### config.mk
export PLATFORM = ihp-sg13g2
export DESIGN_NAME = mips_multicycle_ctrl
export DESIGN_NICKNAME = d
export VERILOG_FILES = /design/src/rtl/mips_ctrl_pkg.sv /design/src/rtl/mips_multicycle_ctrl_alu_decoder.sv /design/src/rtl/mips_multicycle_ctrl.sv
export SDC_FILE = /design/constraint.sdc
export NUM_CORES = 1
export LEC_CHECK = 0
export ABC_AREA = 0
export BUFFER_PORTS_ARGS = -buffer_cell sg13g2_buf_1
export CAP_MARGIN = 20
export CORE_AREA = 18 18 81 84
export DETAILED_ROUTE_END_ITERATION = 12
export DIE_AREA = 0 0 99 102
export PLACE_DENSITY = 0.54
export SLEW_MARGIN = 0
export SYNTH_ARGS = -nofsm -noshare
export SYNTH_HDL_FRONTEND = slang
export SYNTH_HIERARCHICAL = 1
export SYNTH_SLANG_ARGS = --single-unit
### constraint.sdc
create_clock -name clk -period 1.36 [get_ports clk]
set_input_delay 0.272 -clock clk [delete_from_list [all_inputs] [get_ports clk]]
set_output_delay 0.272 -clock clk [all_outputs]
set_load 0.02 [all_outputs]
### src/rtl/mips_ctrl_pkg.sv
// mips_ctrl_pkg
// Shared encodings for the multicycle MIPS control unit: FSM state enum,
// opcode and funct constants, ALUControl codes, the ALU-op selector
// handed to alu_decoder, and the ALUSrcB / PCSrc mux select codes.
package mips_ctrl_pkg;

    typedef enum logic [3:0] {
        S_IDLE    = 4'd0,
        S_FETCH   = 4'd1,
        S_DECODE  = 4'd2,
        S_MEMADR  = 4'd3,
        S_MEMRD   = 4'd4,
        S_MEMWB   = 4'd5,
        S_MEMWR   = 4'd6,
        S_EXECUTE = 4'd7,
        S_ALUWB   = 4'd8,
        S_BRANCH  = 4'd9,
        S_ADDIEX  = 4'd10,
        S_ADDIWB  = 4'd11,
        S_JUMP    = 4'd12
    } state_t;

    // opcodes (instruction[31:26])
    localparam logic [5:0] OP_RTYPE = 6'b000000;
    localparam logic [5:0] OP_LW    = 6'b100011;
    localparam logic [5:0] OP_SW    = 6'b101011;
    localparam logic [5:0] OP_BEQ   = 6'b000100;
    localparam logic [5:0] OP_BNE   = 6'b000101;
    localparam logic [5:0] OP_ADDI  = 6'b001000;
    localparam logic [5:0] OP_J     = 6'b000010;

    // R-type funct codes (instruction[5:0])
    localparam logic [5:0] FUNCT_ADD = 6'b100000;
    localparam logic [5:0] FUNCT_SUB = 6'b100010;
    localparam logic [5:0] FUNCT_AND = 6'b100100;
    localparam logic [5:0] FUNCT_OR  = 6'b100101;
    localparam logic [5:0] FUNCT_SLT = 6'b101010;

    // ALUControl codes driven to the ALU
    localparam logic [2:0] ALU_ADD = 3'b000;
    localparam logic [2:0] ALU_SUB = 3'b001;
    localparam logic [2:0] ALU_AND = 3'b010;
    localparam logic [2:0] ALU_OR  = 3'b011;
    localparam logic [2:0] ALU_SLT = 3'b101;

    // what the FSM asks of the ALU decoder
    typedef enum logic [1:0] {
        ALUOP_ADD   = 2'b00,
        ALUOP_SUB   = 2'b01,
        ALUOP_FUNCT = 2'b10
    } aluop_t;

    // ALUSrcB select
    localparam logic [1:0] SRCB_REGB   = 2'b00;
    localparam logic [1:0] SRCB_FOUR   = 2'b01;
    localparam logic [1:0] SRCB_IMM    = 2'b10;
    localparam logic [1:0] SRCB_IMMSH2 = 2'b11;

    // PCSrc select
    localparam logic [1:0] PCSRC_ALURESULT = 2'b00;
    localparam logic [1:0] PCSRC_ALUOUT    = 2'b01;
    localparam logic [1:0] PCSRC_JUMP      = 2'b10;

endpackage

### src/rtl/mips_multicycle_ctrl_alu_decoder.sv
// alu_decoder
// Combinational ALUControl generation.
//   alu_op        in  2  add / sub / decode-from-funct request from the FSM
//   funct         in  6  instruction[5:0]
//   alu_control   out 3  code for the ALU
//   funct_illegal out 1  funct not supported (only raised for ALUOP_FUNCT)
module alu_decoder
    import mips_ctrl_pkg::*;
(
    input  aluop_t      alu_op,
    input  logic [5:0]  funct,
    output logic [2:0]  alu_control,
    output logic        funct_illegal
);

    always_comb begin
        alu_control   = ALU_ADD;
        funct_illegal = 1'b0;
        case (alu_op)
            ALUOP_ADD: alu_control = ALU_ADD;
            ALUOP_SUB: alu_control = ALU_SUB;
            ALUOP_FUNCT: begin
                case (funct)
                    FUNCT_ADD: alu_control = ALU_ADD;
                    FUNCT_SUB: alu_control = ALU_SUB;
                    FUNCT_AND: alu_control = ALU_AND;
                    FUNCT_OR:  alu_control = ALU_OR;
                    FUNCT_SLT: alu_control = ALU_SLT;
                    // unsupported funct leaves the ALU on a harmless add
                    default:   funct_illegal = 1'b1;
                endcase
            end
            default: alu_control = ALU_ADD;
        endcase
    end

endmodule

### src/rtl/mips_multicycle_ctrl.sv
// mips_multicycle_ctrl
// Moore control FSM for the multicycle MIPS datapath. Sequences
// fetch/decode/execute/memory/writeback and drives the datapath selects
// and write enables; ALUControl comes from alu_decoder.
// Ports:
//   clk, reset (async, active-high)
//   op, funct     in  6  instruction fields from the IR
//   zero          in  1  ALU zero flag (same cycle, used for branches)
//   ALUControl    out 3  ALU operation
//   ALUSrcA/ALUSrcB, IorD, MemWrite, IRWrite, RegDst, MemtoReg,
//   RegWrite, PCSrc   datapath controls
//   PCEn          out 1  PCWrite | (Branch & branch_taken)
//   illegal_op    out 1  pulse on unsupported op (DECODE) or funct (EXECUTE)
// Build option: define MIPS_BNE_EN to support bne (op 000101); otherwise
// bne decodes as illegal.
//
// state   | meaning
// --------+---------------------------------------------------
// IDLE    | after reset, all outputs low
// FETCH   | read instruction, PC <= PC + 4
// DECODE  | branch target into ALUOut, dispatch on op
// MEMADR  | lw/sw effective address
// MEMRD   | data memory read
// MEMWB   | load data to rt
// MEMWR   | data memory write
// EXECUTE | R-type ALU operation
// ALUWB   | ALU result to rd
// BRANCH  | compare, PC <= ALUOut if taken
// ADDIEX  | rs + signimm
// ADDIWB  | ALU result to rt
// JUMP    | PC <= jump target
module mips_multicycle_ctrl
    import mips_ctrl_pkg::*;
(
    input  logic        clk,
    input  logic        reset,
    input  logic [5:0]  op,
    input  logic [5:0]  funct,
    input  logic        zero,
    output logic [2:0]  ALUControl,
    output logic        ALUSrcA,
    output logic [1:0]  ALUSrcB,
    output logic        IorD,
    output logic        MemWrite,
    output logic        IRWrite,
    output logic        RegDst,
    output logic        MemtoReg,
    output logic        RegWrite,
    output logic [1:0]  PCSrc,
    output logic        PCEn,
    output logic        illegal_op
);

    state_t state_q, state_d;
    aluop_t alu_op;
    logic   funct_illegal;
    logic   pc_write;
    logic   branch;
    logic   branch_taken;

`ifdef MIPS_BNE_EN
    // branch sense: set in DECODE for bne, cleared every FETCH
    logic   bne_q, bne_d;

    always_ff @(posedge clk or posedge reset) begin
        if (reset) bne_q <= 1'b0;
        else       bne_q <= bne_d;
    end

    always_comb begin
        bne_d = bne_q;
        if (state_q == S_FETCH)       bne_d = 1'b0;
        else if (state_q == S_DECODE) bne_d = (op == OP_BNE);
    end

    assign branch_taken = bne_q ? ~zero : zero;
`else
    assign branch_taken = zero;
`endif

    always_ff @(posedge clk or posedge reset) begin
        if (reset) state_q <= S_IDLE;
        else       state_q <= state_d;
    end

    alu_decoder u_alu_decoder (
        .alu_op        (alu_op),
        .funct         (funct),
        .alu_control   (ALUControl),
        .funct_illegal (funct_illegal)
    );

    always_comb begin
        state_d    = state_q;
        alu_op     = ALUOP_ADD;
        ALUSrcA    = 1'b0;
        ALUSrcB    = SRCB_REGB;
        IorD       = 1'b0;
        MemWrite   = 1'b0;
        IRWrite    = 1'b0;
        RegDst     = 1'b0;
        MemtoReg   = 1'b0;
        RegWrite   = 1'b0;
        PCSrc      = PCSRC_ALURESULT;
        pc_write   = 1'b0;
        branch     = 1'b0;
        illegal_op = 1'b0;

        case (state_q)
            S_IDLE: state_d = S_FETCH;
            S_FETCH: begin
                IRWrite  = 1'b1;
                ALUSrcB  = SRCB_FOUR;
                pc_write = 1'b1;
                state_d  = S_DECODE;
            end
            S_DECODE: begin
                ALUSrcB = SRCB_IMMSH2;
                case (op)
                    OP_LW, OP_SW: state_d = S_MEMADR;
                    OP_RTYPE:     state_d = S_EXECUTE;
                    OP_BEQ:       state_d = S_BRANCH;
`ifdef MIPS_BNE_EN
                    OP_BNE:       state_d = S_BRANCH;
`endif
                    OP_ADDI:      state_d = S_ADDIEX;
                    OP_J:         state_d = S_JUMP;
                    default: begin
                        illegal_op = 1'b1;
                        state_d    = S_FETCH;
                    end
                endcase
            end
            S_MEMADR: begin
                ALUSrcA = 1'b1;
                ALUSrcB = SRCB_IMM;
                state_d = (op == OP_SW) ? S_MEMWR : S_MEMRD;
            end
            S_MEMRD: begin
                IorD    = 1'b1;
                state_d = S_MEMWB;
            end
            S_MEMWB: begin
                MemtoReg = 1'b1;
                RegWrite = 1'b1;
                state_d  = S_FETCH;
            end
            S_MEMWR: begin
                IorD     = 1'b1;
                MemWrite = 1'b1;
                state_d  = S_FETCH;
            end
            S_EXECUTE: begin
                ALUSrcA    = 1'b1;
                alu_op     = ALUOP_FUNCT;
                illegal_op = funct_illegal;
                // a bad funct must not reach the register file
                state_d    = funct_illegal ? S_FETCH : S_ALUWB;
            end
            S_ALUWB: begin
                RegDst   = 1'b1;
                RegWrite = 1'b1;
                state_d  = S_FETCH;
            end
            S_BRANCH: begin
                ALUSrcA = 1'b1;
                alu_op  = ALUOP_SUB;
                PCSrc   = PCSRC_ALUOUT;
                branch  = 1'b1;
                state_d = S_FETCH;
            end
            S_ADDIEX: begin
                ALUSrcA = 1'b1;
                ALUSrcB = SRCB_IMM;
                state_d = S_ADDIWB;
            end
            S_ADDIWB: begin
                RegWrite = 1'b1;
                state_d  = S_FETCH;
            end
            S_JUMP: begin
                PCSrc    = PCSRC_JUMP;
                pc_write = 1'b1;
                state_d  = S_FETCH;
            end
            default: state_d = S_IDLE;
        endcase
    end

    assign PCEn = pc_write | (branch & branch_taken);

endmodule

# Yosys cells after proc, flatten, opt, wreduce, memory -nomap -nowiden
# Index checks and enable logic that the tools add are counted.
[classes]
eq_ne = 24
mux = 22
n_reduce_logical = 11
n_bitwise = 2
[op_table]
columns = ["op", "n"]
rows = [
  ["6-bit == test (second input constant)", 7],
  ["4-bit one-hot mux with 7 select lines", 1],
  ["4-bit == test (second input constant)", 5],
  ["4-bit one-hot mux with 5 select lines", 1],
  ["4-bit by 3-bit == test with 1-bit output (second input constant)", 4],
  ["1-bit 2-to-1 mux", 12],
  ["3-bit one-hot mux with 4 select lines", 1],
  ["4-bit by 2-bit == test with 1-bit output (second input constant)", 2],
  ["2-bit one-hot mux with 2 select lines", 2],
  ["2-bit OR reduction", 4],
  ["7-bit OR reduction", 1],
  ["6-bit by 2-bit == test with 1-bit output (second input constant)", 1],
  ["6-bit by 3-bit == test with 1-bit output (second input constant)", 1],
  ["6-bit by 4-bit == test with 1-bit output (second input constant)", 1],
  ["6-bit logical NOT", 1],
  ["2-bit one-hot mux with 3 select lines", 1],
  ["3-bit one-hot mux with 2 select lines", 1],
  ["6-bit OR reduction", 1],
  ["5-bit OR reduction", 1],
  ["4-bit by 1-bit == test with 1-bit output (second input constant)", 1],
  ["4-bit logical NOT", 1],
  ["4-bit 2-to-1 mux", 1],
  ["4-bit OR reduction", 1],
  ["3-bit OR reduction", 1],
  ["other kinds (6)", 6],
]
[word_totals]
ff_bits = 4
output_inout_bits = 16
inputBits = 15
elab_cells = 60

# Depth between registers and ports, before layout
# Gate-level depths: netlist of the first run.
[logic_depth]
depth_word = 6
ltp_mapped = 8
mapped_depth_nobuf = 7

# By module
# The synthesis of the first run kept the hierarchy.
[modules_own_cells]
columns = ["mod", "n_inst", "cells_each", "area_each_um2", "seq_area_each_um2"]
rows = [
  ["mips_multicycle_ctrl", 1, 79, 928.9, 196.0],
  ["alu_decoder", 1, 19, 185.0, 0.0],
]

# Worst setup path before layout of the first run
# No wires, ideal clock.
[synth_path]
path_kind = "reg-to-output"
startpoint = "register state_q[2]"
endpoint = "output port ALUControl[0]"
path_stages_with_launch = 6
n_path_buf = 1
arrival_ns = 0.914
t_required_ns = 1.088
setup_slack_ns = 0.174
path_cell_list = "dfrbpq_1 buf_16 nand2b_1 nor2_1 nand3b_1 o21ai_1"
[synth_between]
elab_chain_cells = 4
word_cells_on_any_way = 6
classes_between = "eq/ne: 4; mux: 2"
[synth_lines]
columns = ["element", "line", "rtl"]
rows = [
  ["start, declared", "mips_multicycle_ctrl.sv:54", "state_t state_q, state_d;"],
  ["start signal, assigned", "mips_multicycle_ctrl.sv:83", "else state_q <= state_d;"],
  ["4-bit == test / 4-bit by 3-bit == test with 1-bit output (equally long branches)", "mips_multicycle_ctrl.sv:109", "case (state_q)"],
  ["2-bit one-hot mux with 2 select lines (*)", "mips_multicycle_ctrl.sv:109", ""],
  ["named net alu_op[1]", "mips_multicycle_ctrl.sv:55", "aluop_t alu_op;"],
  ["2-bit == test / 2-bit by 1-bit == test with 1-bit output (equally long branches)", "mips_multicycle_ctrl_alu_decoder.sv:19", "case (alu_op)"],
  ["3-bit one-hot mux with 2 select lines (*)", "mips_multicycle_ctrl_alu_decoder.sv:19", ""],
  ["end, declared", "mips_multicycle_ctrl.sv:40", "output logic [2:0] ALUControl,"],
]
# The timed path passes the listed nets; every way through them passes the cells marked *.

# Worst setup path in the final report of the first run
[layout_path]
startpoint = "register state_q[3]"
endpoint = "output port ALUControl[1]"
# The elaborated chain is that of the path after synthesis.

==> flow_summary_export.csv, run 1 <==
group,metric,value,unit
synthesis,post_synthesis_simple_gate_area_fraction,0.502,
power_and_ir_drop,power_density,633,nW/um2
routing,drc_errors,0,
clock_tree,clk_path_buf_depth,2,
timing,fin_crit_period,1270,ps
global_route,grt_use_total,0.0381,
worst_setup_path,cp_max_fo,7,
timing,timing_max_transition_violations_final,0,
hold_path,worstHoldPathType,"reg2reg",
synthesis,avgSynthCellArea,11.4,um2
synthesis,synth-compound-area-share,0.173,
cells_and_area,post_layout_nonfiller_instances,138,
timing,finalHoldViolCount,0,
worst_setup_path,startpoint_type,"flip-flop",
floorplan,area_of_the_placeable_core,4010,um2
routing,routed_wl,2690,um
place,hpwl,2310,um
synthesis,synth.lib_cells_used.distinct,28,
synthesis,ys_dominant_reg_cell,"sg13g2_dfrbpq_1",
timing,drv_fanout,0,
cells_and_area,final_core_utilization,0.342,
routing,top_signal_layer_used,"Metal4",
clock_tree,worst_skew_pair.late_latency,130,ps
job,timing.max_cap.violations,0,
power_and_ir_drop,power.share.combinational,0.634,
routing,wirelength_metal2,1480,um
synthesis,yosys_warnings,4,
timing,max_slew.worst_pin.slew,177,ps
timing,post-route-period-util,0.936,
clock_tree,clk_pin_slew_worst_paths,30,ps
worst_setup_path,crit_path_largest_cell_delay,210,ps
power_and_ir_drop,cell_internal_pwr,478,uW
worst_setup_path,setup.worst_path.end_class,"output pin",
synthesis,synthesis.nets,113,
floorplan,io_pins,31,
cells_and_area,largest_register_ff_count,4,
routing,routed-via-count,760,
clock_tree,cts_root_buffer,"sg13g2_buf_2",
synthesis,synth_xor_xnor_area_share,0.0261,
cells_and_area,most-common-layout-cells,"sg13g2_buf_1 (37), sg13g2_nor2_1 (14)",
clock_tree,htree_num_levels,1,
floorplan,dieArea,10100,um2
global_route,first_global_vias,800,
global_route,grt_first_pass_wirelength,4400,um
routing,total_metal3_wirelength_after_detailed_routing,1180,um
power_and_ir_drop,ir_drop,3390,uV
timing,report.final.setup_viol,0,
cells_and_area,regMostFlops,"state_q",
worst_setup_path,arrival,1000,ps
cells_and_area,final_nets,155,
floorplan,tap_cells,0,
worst_setup_path,critical_path_required_time,1090,ps
power_and_ir_drop,p_switching,391,uW
place,gp_congestion,0.482,
synthesis,yosys_reg_bits,4,
cells_and_area,antenna_cells_inserted,0,
status,run_status,"completed",
routing,postRouteAntennaNets,0,
clock_tree,numClockSinks,4,
floorplan,floorplan.initialDensity,0.278,
clock_tree,cts_inserted_buffers,3,
worst_setup_path,path_cells,"nand2b_1 -> nor2_2 -> nand3b_1 -> buf_1 -> nor4_2 -> buf_2",
global_route,antenna_found_initial,0,
cells_and_area,area_growth_syn_to_layout,23.1,%
synthesis,synth_sequential_area_ratio,0.176,
routing,drt_iter0_drc,52,
routing,avgViaCountPerCell,5.51,
power_and_ir_drop,power_frac_seq,0.285,
global_route,total_overflow_reported_by_the_global_router,0,
timing,timing.hold.ws,334,ps
synthesis,synth_comb_area_leader,"simple AND/OR/NAND/NOR gates",
synthesis,syn_area,1110,um2
power_and_ir_drop,power.switching_fraction,0.450,
global_route,grt_start_max_net_pins,9,
floorplan,floorplan.die.height,102,um
routing,per_cell_routed_wire_length,19.5,um
timing,fin_skew,0.640,ps
routing,dr_wl_metal4,24,um
synthesis,netlist_instances,98,
timing,fmaxAchievable,785,MHz
worst_setup_path,timing.setup.critical_path_class,"reg2out",
floorplan,num_rows,17,
power_and_ir_drop,p_leak,168,nW
clock_tree,tritoncts_clock_tree,"built",
timing,max_transition_margin,0.929,
place,post-place-cells,134,
cells_and_area,largest_registers,"state_q: 4 flops",
place,buffers_added_on_ports,30,
synthesis,synth.mux.area_fraction,0,
cells_and_area,final_layout_size_suffix_gt1_frac,0.123,
cells_and_area,layout_commonest_cell,"sg13g2_buf_1",
power_and_ir_drop,clock_power_share,0.081,
worst_setup_path,critPathSlowestCell,"sg13g2_dfrbpq_2",
routing,drt_pass1_iterations,4,
floorplan,chipWidth,99,um
[per-layer routing]
metal	track usage	up-vias
Metal5	0	-
Metal4	0	0
Metal3	0.0557	8
Metal2	0.101	335
Metal1	-	417
[layout make-up]
cell class | count | area [um2]
timing repair buffer | 42 | 314
fill | 285 | 2640
multi-input combinational | 81 | 789
inverter | 8 | 43.5
clock buffer | 3 | 27.2
sequential | 4 | 198
[power groups by stage]
stage               logic, mW  clock network [mW]  registers, mW
floorplan               0.422                   0          0.247
global placement        0.541                   0          0.249
detailed placement      0.547                   0          0.249
CTS                     0.548              0.0712          0.247
global route            0.622              0.0775          0.252
finish                  0.551              0.0702          0.248
[stage by stage]
| stage | setup WS, ps | TNS (ps) | area, um2 | power (mW) |
|---|---|---|---|---|
| after global routing | -5.69 | -5.69 | 1370 | 0.952 |
| final | 86.6 | 0 | 1370 | 0.869 |
| after detailed placement | 98.5 | 0 | 1320 | 0.795 |
| after global placement | 137 | 0 | 1320 | 0.790 |
| after floorplan | 174 | 0 | 1110 | 0.669 |
| after CTS | 24.4 | 0 | 1350 | 0.867 |
[worst paths after layout]
check / depth (start not counted) / end / from / slack, ps
worst max-delay path: 6 / ALUControl[1] / state_q[3] / 90
worst min-delay path: 2 / state_q[3] / state_q[1] / 330
worst max register to register: 7 / state_q[0] / state_q[1] / 290
worst min register to register: 2 / state_q[3] / state_q[1] / 330
max in group asynchronous: 2 / state_q[2] / reset / 930
min in group asynchronous: 2 / state_q[3] / reset / 410
[cells in the mapped netlist, types with 3 or more instances]
master | instances | share of area
sg13g2_a21oi_1 | 8 | 0.065
sg13g2_dfrbpq_1 | 4 | 0.18
sg13g2_inv_1 | 8 | 0.039
sg13g2_nand2b_1 | 8 | 0.065
sg13g2_nand3_1 | 3 | 0.024
sg13g2_nand4_1 | 4 | 0.039
sg13g2_nor2_1 | 15 | 0.098
sg13g2_nor2b_1 | 6 | 0.049
sg13g2_nor3_1 | 7 | 0.057
sg13g2_o21ai_1 | 8 | 0.065
[timing repair]
| item | in CTS | in global routing |
|---|---|---|
| hold buffers | 0 | 0 |
| setup buffers | 0 | 1 |
| hold endpoints to repair | 0 | 0 |
| setup endpoints to repair | 0 | 7 |
| gates resized for setup | 0 | 7 |
[worst max-delay path: cells and delay by family, from the launching register on]
kind	cells	cell delay, ps
flops	1	210
simple gates	4	430
buf+inv	2	240
[cells by family after synthesis]
logic type	Yosys count
and+or+nand+nor	59
buffers and inverters	13
AOI/OAI and AO/OA	20
DFF	4
xor gates and xnor gates	2
(Power assumes the default switching activity.)
==> run 2: changes to the inputs <==
--- a/config.mk
+++ b/config.mk
@@ -7,7 +7,6 @@
 export LEC_CHECK = 0
 export ABC_AREA = 0
 export BUFFER_PORTS_ARGS = -buffer_cell sg13g2_buf_1
-export CAP_MARGIN = 20
 export CORE_AREA = 18 18 81 84
 export DETAILED_ROUTE_END_ITERATION = 12
 export DIE_AREA = 0 0 99 102
==> constraint.sdc (replaced) <==
create_clock -name clk -period 1.45 [get_ports clk]
set_input_delay 0.29 -clock clk [delete_from_list [all_inputs] [get_ports clk]]
set_output_delay 0.29 -clock clk [all_outputs]
set_load 0.02 [all_outputs]
==> run 2 against run 1 <==
Against the previous run:
- sequential power is 6% lower
- power is 8.9% lower
- first-iteration DRC count is 5.8% lower
- non-clock buffer count is 5 lower
- sequential share of layout area is 0.40 points higher
- combinational power is 11% lower
- clock-buffer cell count stayed put
==> flow_summary_export.csv, run 2 (same netlist as run 1, synthesis figures left out) <==
group,metric,value,unit
timing,fin_skew,0.626,ps
cells_and_area,seq_area,196,um2
floorplan,num_rows,17,
timing,timing.hold.ws,354,ps
floorplan,area_of_the_placeable_core,4010,um2
cells_and_area,area_growth_syn_to_layout,18.7,%
floorplan,chipWidth,99,um
cells_and_area,antenna_cells_inserted,0,
clock_tree,cts_inserted_buffers,3,
floorplan,floorplan.initialDensity,0.278,
power_and_ir_drop,power_density,598,nW/um2
timing,post-route-period-util,0.927,
worst_setup_path,cp_max_fo,7,
cells_and_area,final_layout_size_suffix_gt1_frac,0.0827,
worst_setup_path,worst_reg2reg_startpoint,"state_q[3]",
global_route,grt_first_pass_wirelength,4360,um
routing,per_cell_routed_wire_length,20.0,um
worst_setup_path,r2r_cells,7,
timing,max_slew.worst_pin.slew,168,ps
worst_setup_path,setup.worst_path.end_class,"output pin",
worst_setup_path,setup_slack_reg_to_reg,330,ps
cells_and_area,largest_register_ff_count,4,
routing,routed-via-count,734,
floorplan,io_pins,31,
place,buffers_added_on_ports,30,
global_route,grt_start_max_net_pins,9,
cells_and_area,regMostFlops,"state_q",
timing,rsz0062_at_grt,"false",
routing,drc_errors,0,
global_route,first_global_vias,749,
hold_path,worst_hold_startpoint,"state_q[1]",
job,timing.max_cap.violations,0,
worst_setup_path,critical_path_required_time,1160,ps
place,hpwl,2280,um
routing,postRouteAntennaNets,0,
global_route,grt_use_total,0.0382,
clock_tree,htree_num_levels,1,
global_route,antenna_found_initial,0,
timing,finalHoldViolCount,0,
cells_and_area,final_nets,150,
floorplan,tap_cells,0,
worst_setup_path,timing.setup.critical_path_class,"reg2out",
timing,drv_fanout,0,
power_and_ir_drop,ir_drop,4580,uV
worst_setup_path,startpoint_type,"flip-flop",
cells_and_area,multi_input_area,787,um2
place,gp_congestion,0.475,
clock_tree,clk_pin_slew_worst_paths,30,ps
status,run_status,"completed",
cells_and_area,most-common-layout-cells,"sg13g2_buf_1 (37), sg13g2_nor2_1 (13)",
floorplan,floorplan.die.height,102,um
hold_path,worstHoldPathType,"reg2reg",
routing,drt_pass1_iterations,4,
worst_setup_path,arrival,1050,ps
hold_path,hold_path_depth,2,
timing,final.setup.tns,0,ps
cells_and_area,largest_registers,"state_q: 4 flops",
routing,drt_iter0_drc,49,
power_and_ir_drop,p_leak,165,nW
clock_tree,worst_skew_pair.late_latency,140,ps
timing,max_transition_margin,0.933,
timing,report.final.setup_viol,0,
timing,fin_crit_period,1340,ps
timing,fmaxAchievable,744,MHz
clock_tree,clk_path_buf_depth,2,
clock_tree,numClockSinks,4,
hold_path,min_to,"state_q[3]",
routing,avgViaCountPerCell,5.52,
cells_and_area,layout.filler_cells,314,
cells_and_area,layout_commonest_cell,"sg13g2_buf_1",
global_route,total_overflow_reported_by_the_global_router,0,
timing,timing_max_transition_violations_final,0,
routing,routed_wl,2660,um
floorplan,dieArea,10100,um2
worst_setup_path,crit-reg2reg-capture,"state_q[0]",
clock_tree,tritoncts_clock_tree,"built",
clock_tree,cts_root_buffer,"sg13g2_buf_2",
-- run 2: worst max path at each step --
stage / from / to / slack, ps / cells after the start
3_3_place_gp: funct[1] / illegal_op / 200 / 6
3_5_place_dp: funct[1] / illegal_op / 190 / 6
2_1_floorplan: state_q[2] / ALUControl[0] / 250 / 5
4_1_cts: state_q[3] / illegal_op / 60 / 6
5_1_grt: state_q[3] / illegal_op / 5 / 6
6_report: state_q[3] / illegal_op / 110 / 6
-- run 2: critical path, cell delays in order, from the launching register on --
cell	delay (ps)
sg13g2_dfrbpq_1	220
sg13g2_nand2b_1	130
sg13g2_nor2_2	110
sg13g2_nand2b_1	70
sg13g2_a21oi_1	130
sg13g2_a21o_1	140
sg13g2_buf_1	120
-- run 2: metal layers --
layer   wire length, um  GRT usage  vias to the layer above  part of all wire
Metal5                0          0                        -                 0
Metal4               14          0                        0            0.0053
Metal3             1150     0.0546                        4              0.43
Metal2             1500      0.103                      326              0.56
Metal1                -          -                      404                 -
-- run 2: through the flow --
stage,util,instance area [um2],cells,power [mW],setup slack [ps]
4_1_cts,0.328,1320,133,0.797,56.9
3_3_place_gp,0.321,1290,130,0.724,196
5_1_grt,0.330,1320,133,0.866,5.45
2_1_floorplan,-,1110,98,0.627,246
6_report,0.330,1320,133,0.791,106
3_5_place_dp,0.321,1290,130,0.729,192
-- run 2: final cells by class --
type | count | area share
clock buffers | 3 | 0.0206
inverters | 8 | 0.0329
multi-input cells | 81 | 0.595
flip-flops and latches | 4 | 0.148
repair buffers | 37 | 0.203
-- run 2: power by group --
part / internal, mW / switching (mW)
registers: 0.206 / 0.0255
logic: 0.184 / 0.309
clock network: 0.0403 / 0.0264
-- run 2: timing repair --
| item | 4_1_cts | 5_1_grt |
|---|---|---|
| gates resized for setup | 0 | 2 |
| hold buffers | 0 | 0 |
| setup buffers | 0 | 0 |
| endpoints found under the hold margin | 0 | 0 |
| endpoints found under the setup margin | 0 | 3 |
==> run 3: changes to the inputs <==
==> constraint.sdc (replaced) <==
create_clock -name clk -period 1.4 [get_ports clk]
set_input_delay 0.28 -clock clk [delete_from_list [all_inputs] [get_ports clk]]
set_output_delay 0.28 -clock clk [all_outputs]
set_load 0.02 [all_outputs]
==> run 3 against run 2 <==
Against the previous run:
- critical path depth fell by 1
- largest cell class unchanged
- register-to-register slack improved by 20 ps
- critical path type unchanged
- sequential power up 3%
- sequential share of layout area down 0.12 points
==> flow_summary_export.csv, run 3 (same netlist as run 1, synthesis figures left out) <==
group,metric,value,unit
routing,routed_wl,2660,um
cells_and_area,largest_registers,"state_q: 4 flops",
place,gp_congestion,0.482,
power_and_ir_drop,power_density,617,nW/um2
cells_and_area,area_growth_syn_to_layout,19.7,%
global_route,total_overflow_reported_by_the_global_router,0,
timing,fin_skew,0.736,ps
cells_and_area,seq_area,196,um2
clock_tree,cts_inserted_buffers,3,
worst_setup_path,timing.setup.critical_path_class,"reg2out",
timing,post-route-period-util,0.931,
routing,drt_iter0_drc,33,
worst_setup_path,critical_path_required_time,1120,ps
status,run_status,"completed",
hold_path,worstHoldPathType,"reg2reg",
cells_and_area,layout.filler_cells,291,
clock_tree,htree_num_levels,1,
worst_setup_path,crit_path_frequent_cell,"sg13g2_buf_1",
timing,fin_crit_period,1300,ps
timing,finalHoldViolCount,0,
power_and_ir_drop,ir_drop,2880,uV
timing,max_transition_margin,0.934,
clock_tree,worst_skew_pair.late_latency,140,ps
clock_tree,tritoncts_clock_tree,"built",
worst_setup_path,path_cells,"buf_1 -> nor2b_1 -> and4_1 -> a21o_1 -> buf_1",
clock_tree,post-cts-setup-buffers,0,
floorplan,io_pins,31,
timing,timing.hold.ws,353,ps
power_and_ir_drop,p_leak,167,nW
power_and_ir_drop,p_total,823,uW
floorplan,area_of_the_placeable_core,4010,um2
routing,per_cell_routed_wire_length,19.7,um
routing,drt_pass1_iterations,4,
cells_and_area,final_nets,152,
worst_setup_path,setup.worst_path.end_class,"output pin",
floorplan,chipWidth,99,um
worst_setup_path,cp_max_fo,8,
cells_and_area,final_layout_size_suffix_gt1_frac,0.0741,
worst_setup_path,arrival,1020,ps
routing,avgViaCountPerCell,5.57,
timing,drv_fanout,0,
floorplan,floorplan.initialDensity,0.278,
global_route,first_global_vias,780,
timing,timing_max_transition_violations_final,0,
global_route,grt_use_total,0.0381,
global_route,antenna_found_initial,0,
worst_setup_path,cpLargestDelayFamily,"simple AND/OR/NAND/NOR gates",
cells_and_area,regMostFlops,"state_q",
clock_tree,clk_pin_slew_worst_paths,30,ps
clock_tree,numClockSinks,4,
cells_and_area,largest_register_ff_count,4,
worst_setup_path,crit_buf_inv,2,
clock_tree,cts_root_buffer,"sg13g2_buf_2",
job,timing.max_cap.violations,0,
floorplan,floorplan.die.height,102,um
cells_and_area,layout_commonest_cell,"sg13g2_buf_1",
worst_setup_path,startpoint_type,"flip-flop",
floorplan,tap_cells,0,
routing,routed-via-count,752,
global_route,grt_first_pass_wirelength,4360,um
worst_setup_path,critPathSlowestCell,"sg13g2_dfrbpq_1",
timing,final.setup.tns,0,ps
cells_and_area,antenna_cells_inserted,0,
place,hpwl,2260,um
timing,fmaxAchievable,767,MHz
place,buffers_added_on_ports,30,
clock_tree,clk_path_buf_depth,2,
timing,max_slew.worst_pin.slew,166,ps
cells_and_area,multi_input_area,784,um2
global_route,grt_start_max_net_pins,9,
cells_and_area,final_core_utilization,0.333,
worst_setup_path,crit_path_largest_cell_delay,200,ps
place,placement.setup.worst_slack,139,ps
cells_and_area,most-common-layout-cells,"sg13g2_buf_1 (39), sg13g2_nor2_1 (14)",
routing,drc_errors,0,
floorplan,dieArea,10100,um2
timing,setup_slack,96.0,ps
routing,postRouteAntennaNets,0,
timing,report.final.setup_viol,0,
floorplan,num_rows,17,
run 3: changes by cell type in the layout (fill, tap and decap cells not counted):
| cell | before | now |
|---|---|---|
| sg13g2_nor2_2 | 4 | 3 |
| sg13g2_buf_1 | 37 | 39 |
| sg13g2_nor2_1 | 13 | 14 |
run 3: metrics by stage:
step	instance area [um2]	std cells
after global routing	1330	135
after global placement	1300	132
after CTS	1330	135
final	1330	135
after floorplan	1110	98
after detailed placement	1300	132
run 3: cell type report:
type,instances,area share
clock buffers,3,0.0204
inverters,8,0.0327
multi-input cells,81,0.588
flip-flops and latches,4,0.147
repair buffers,39,0.212
run 3: per-layer routing:
metal	vias to the layer above	share of wire	track usage	wire, um
Metal5	-	0	0	0
Metal4	0	0.0056	0	15
Metal3	6	0.45	0.0569	1210
Metal2	336	0.54	0.0997	1440
Metal1	410	-	-	-
run 3: worst min-delay path, cell delays in order, from the launching register on:
cell,delay [ps]
sg13g2_dfrbpq_1,210
sg13g2_o21ai_1,60
sg13g2_o21ai_1,50
run 3: worst paths after layout:
path                            startpoint          to  slack, ps  cells after the start
worst min register to register  state_q[1]  state_q[3]        350                      2
max in group asynchronous            reset  state_q[1]        980                      2
worst max-delay path            state_q[0]  illegal_op        100                      5
min in group asynchronous            reset  state_q[0]        400                      2
worst max register to register  state_q[1]  state_q[0]        350                      7
worst min-delay path            state_q[1]  state_q[3]        350                      2
run 3: repair_timing:
action | in CTS | in global routing
setup endpoints to repair | 0 | 3
resized for setup | 0 | 1
hold buffers | 0 | 0
run 3: power breakdown:
group / total (mW) / internal, mW / switching [mW]
Sequential: 0.239 / 0.214 / 0.0254
Clock: 0.0694 / 0.0417 / 0.0276
Combinational: 0.514 / 0.192 / 0.322
Total: 0.823 / 0.448 / 0.375
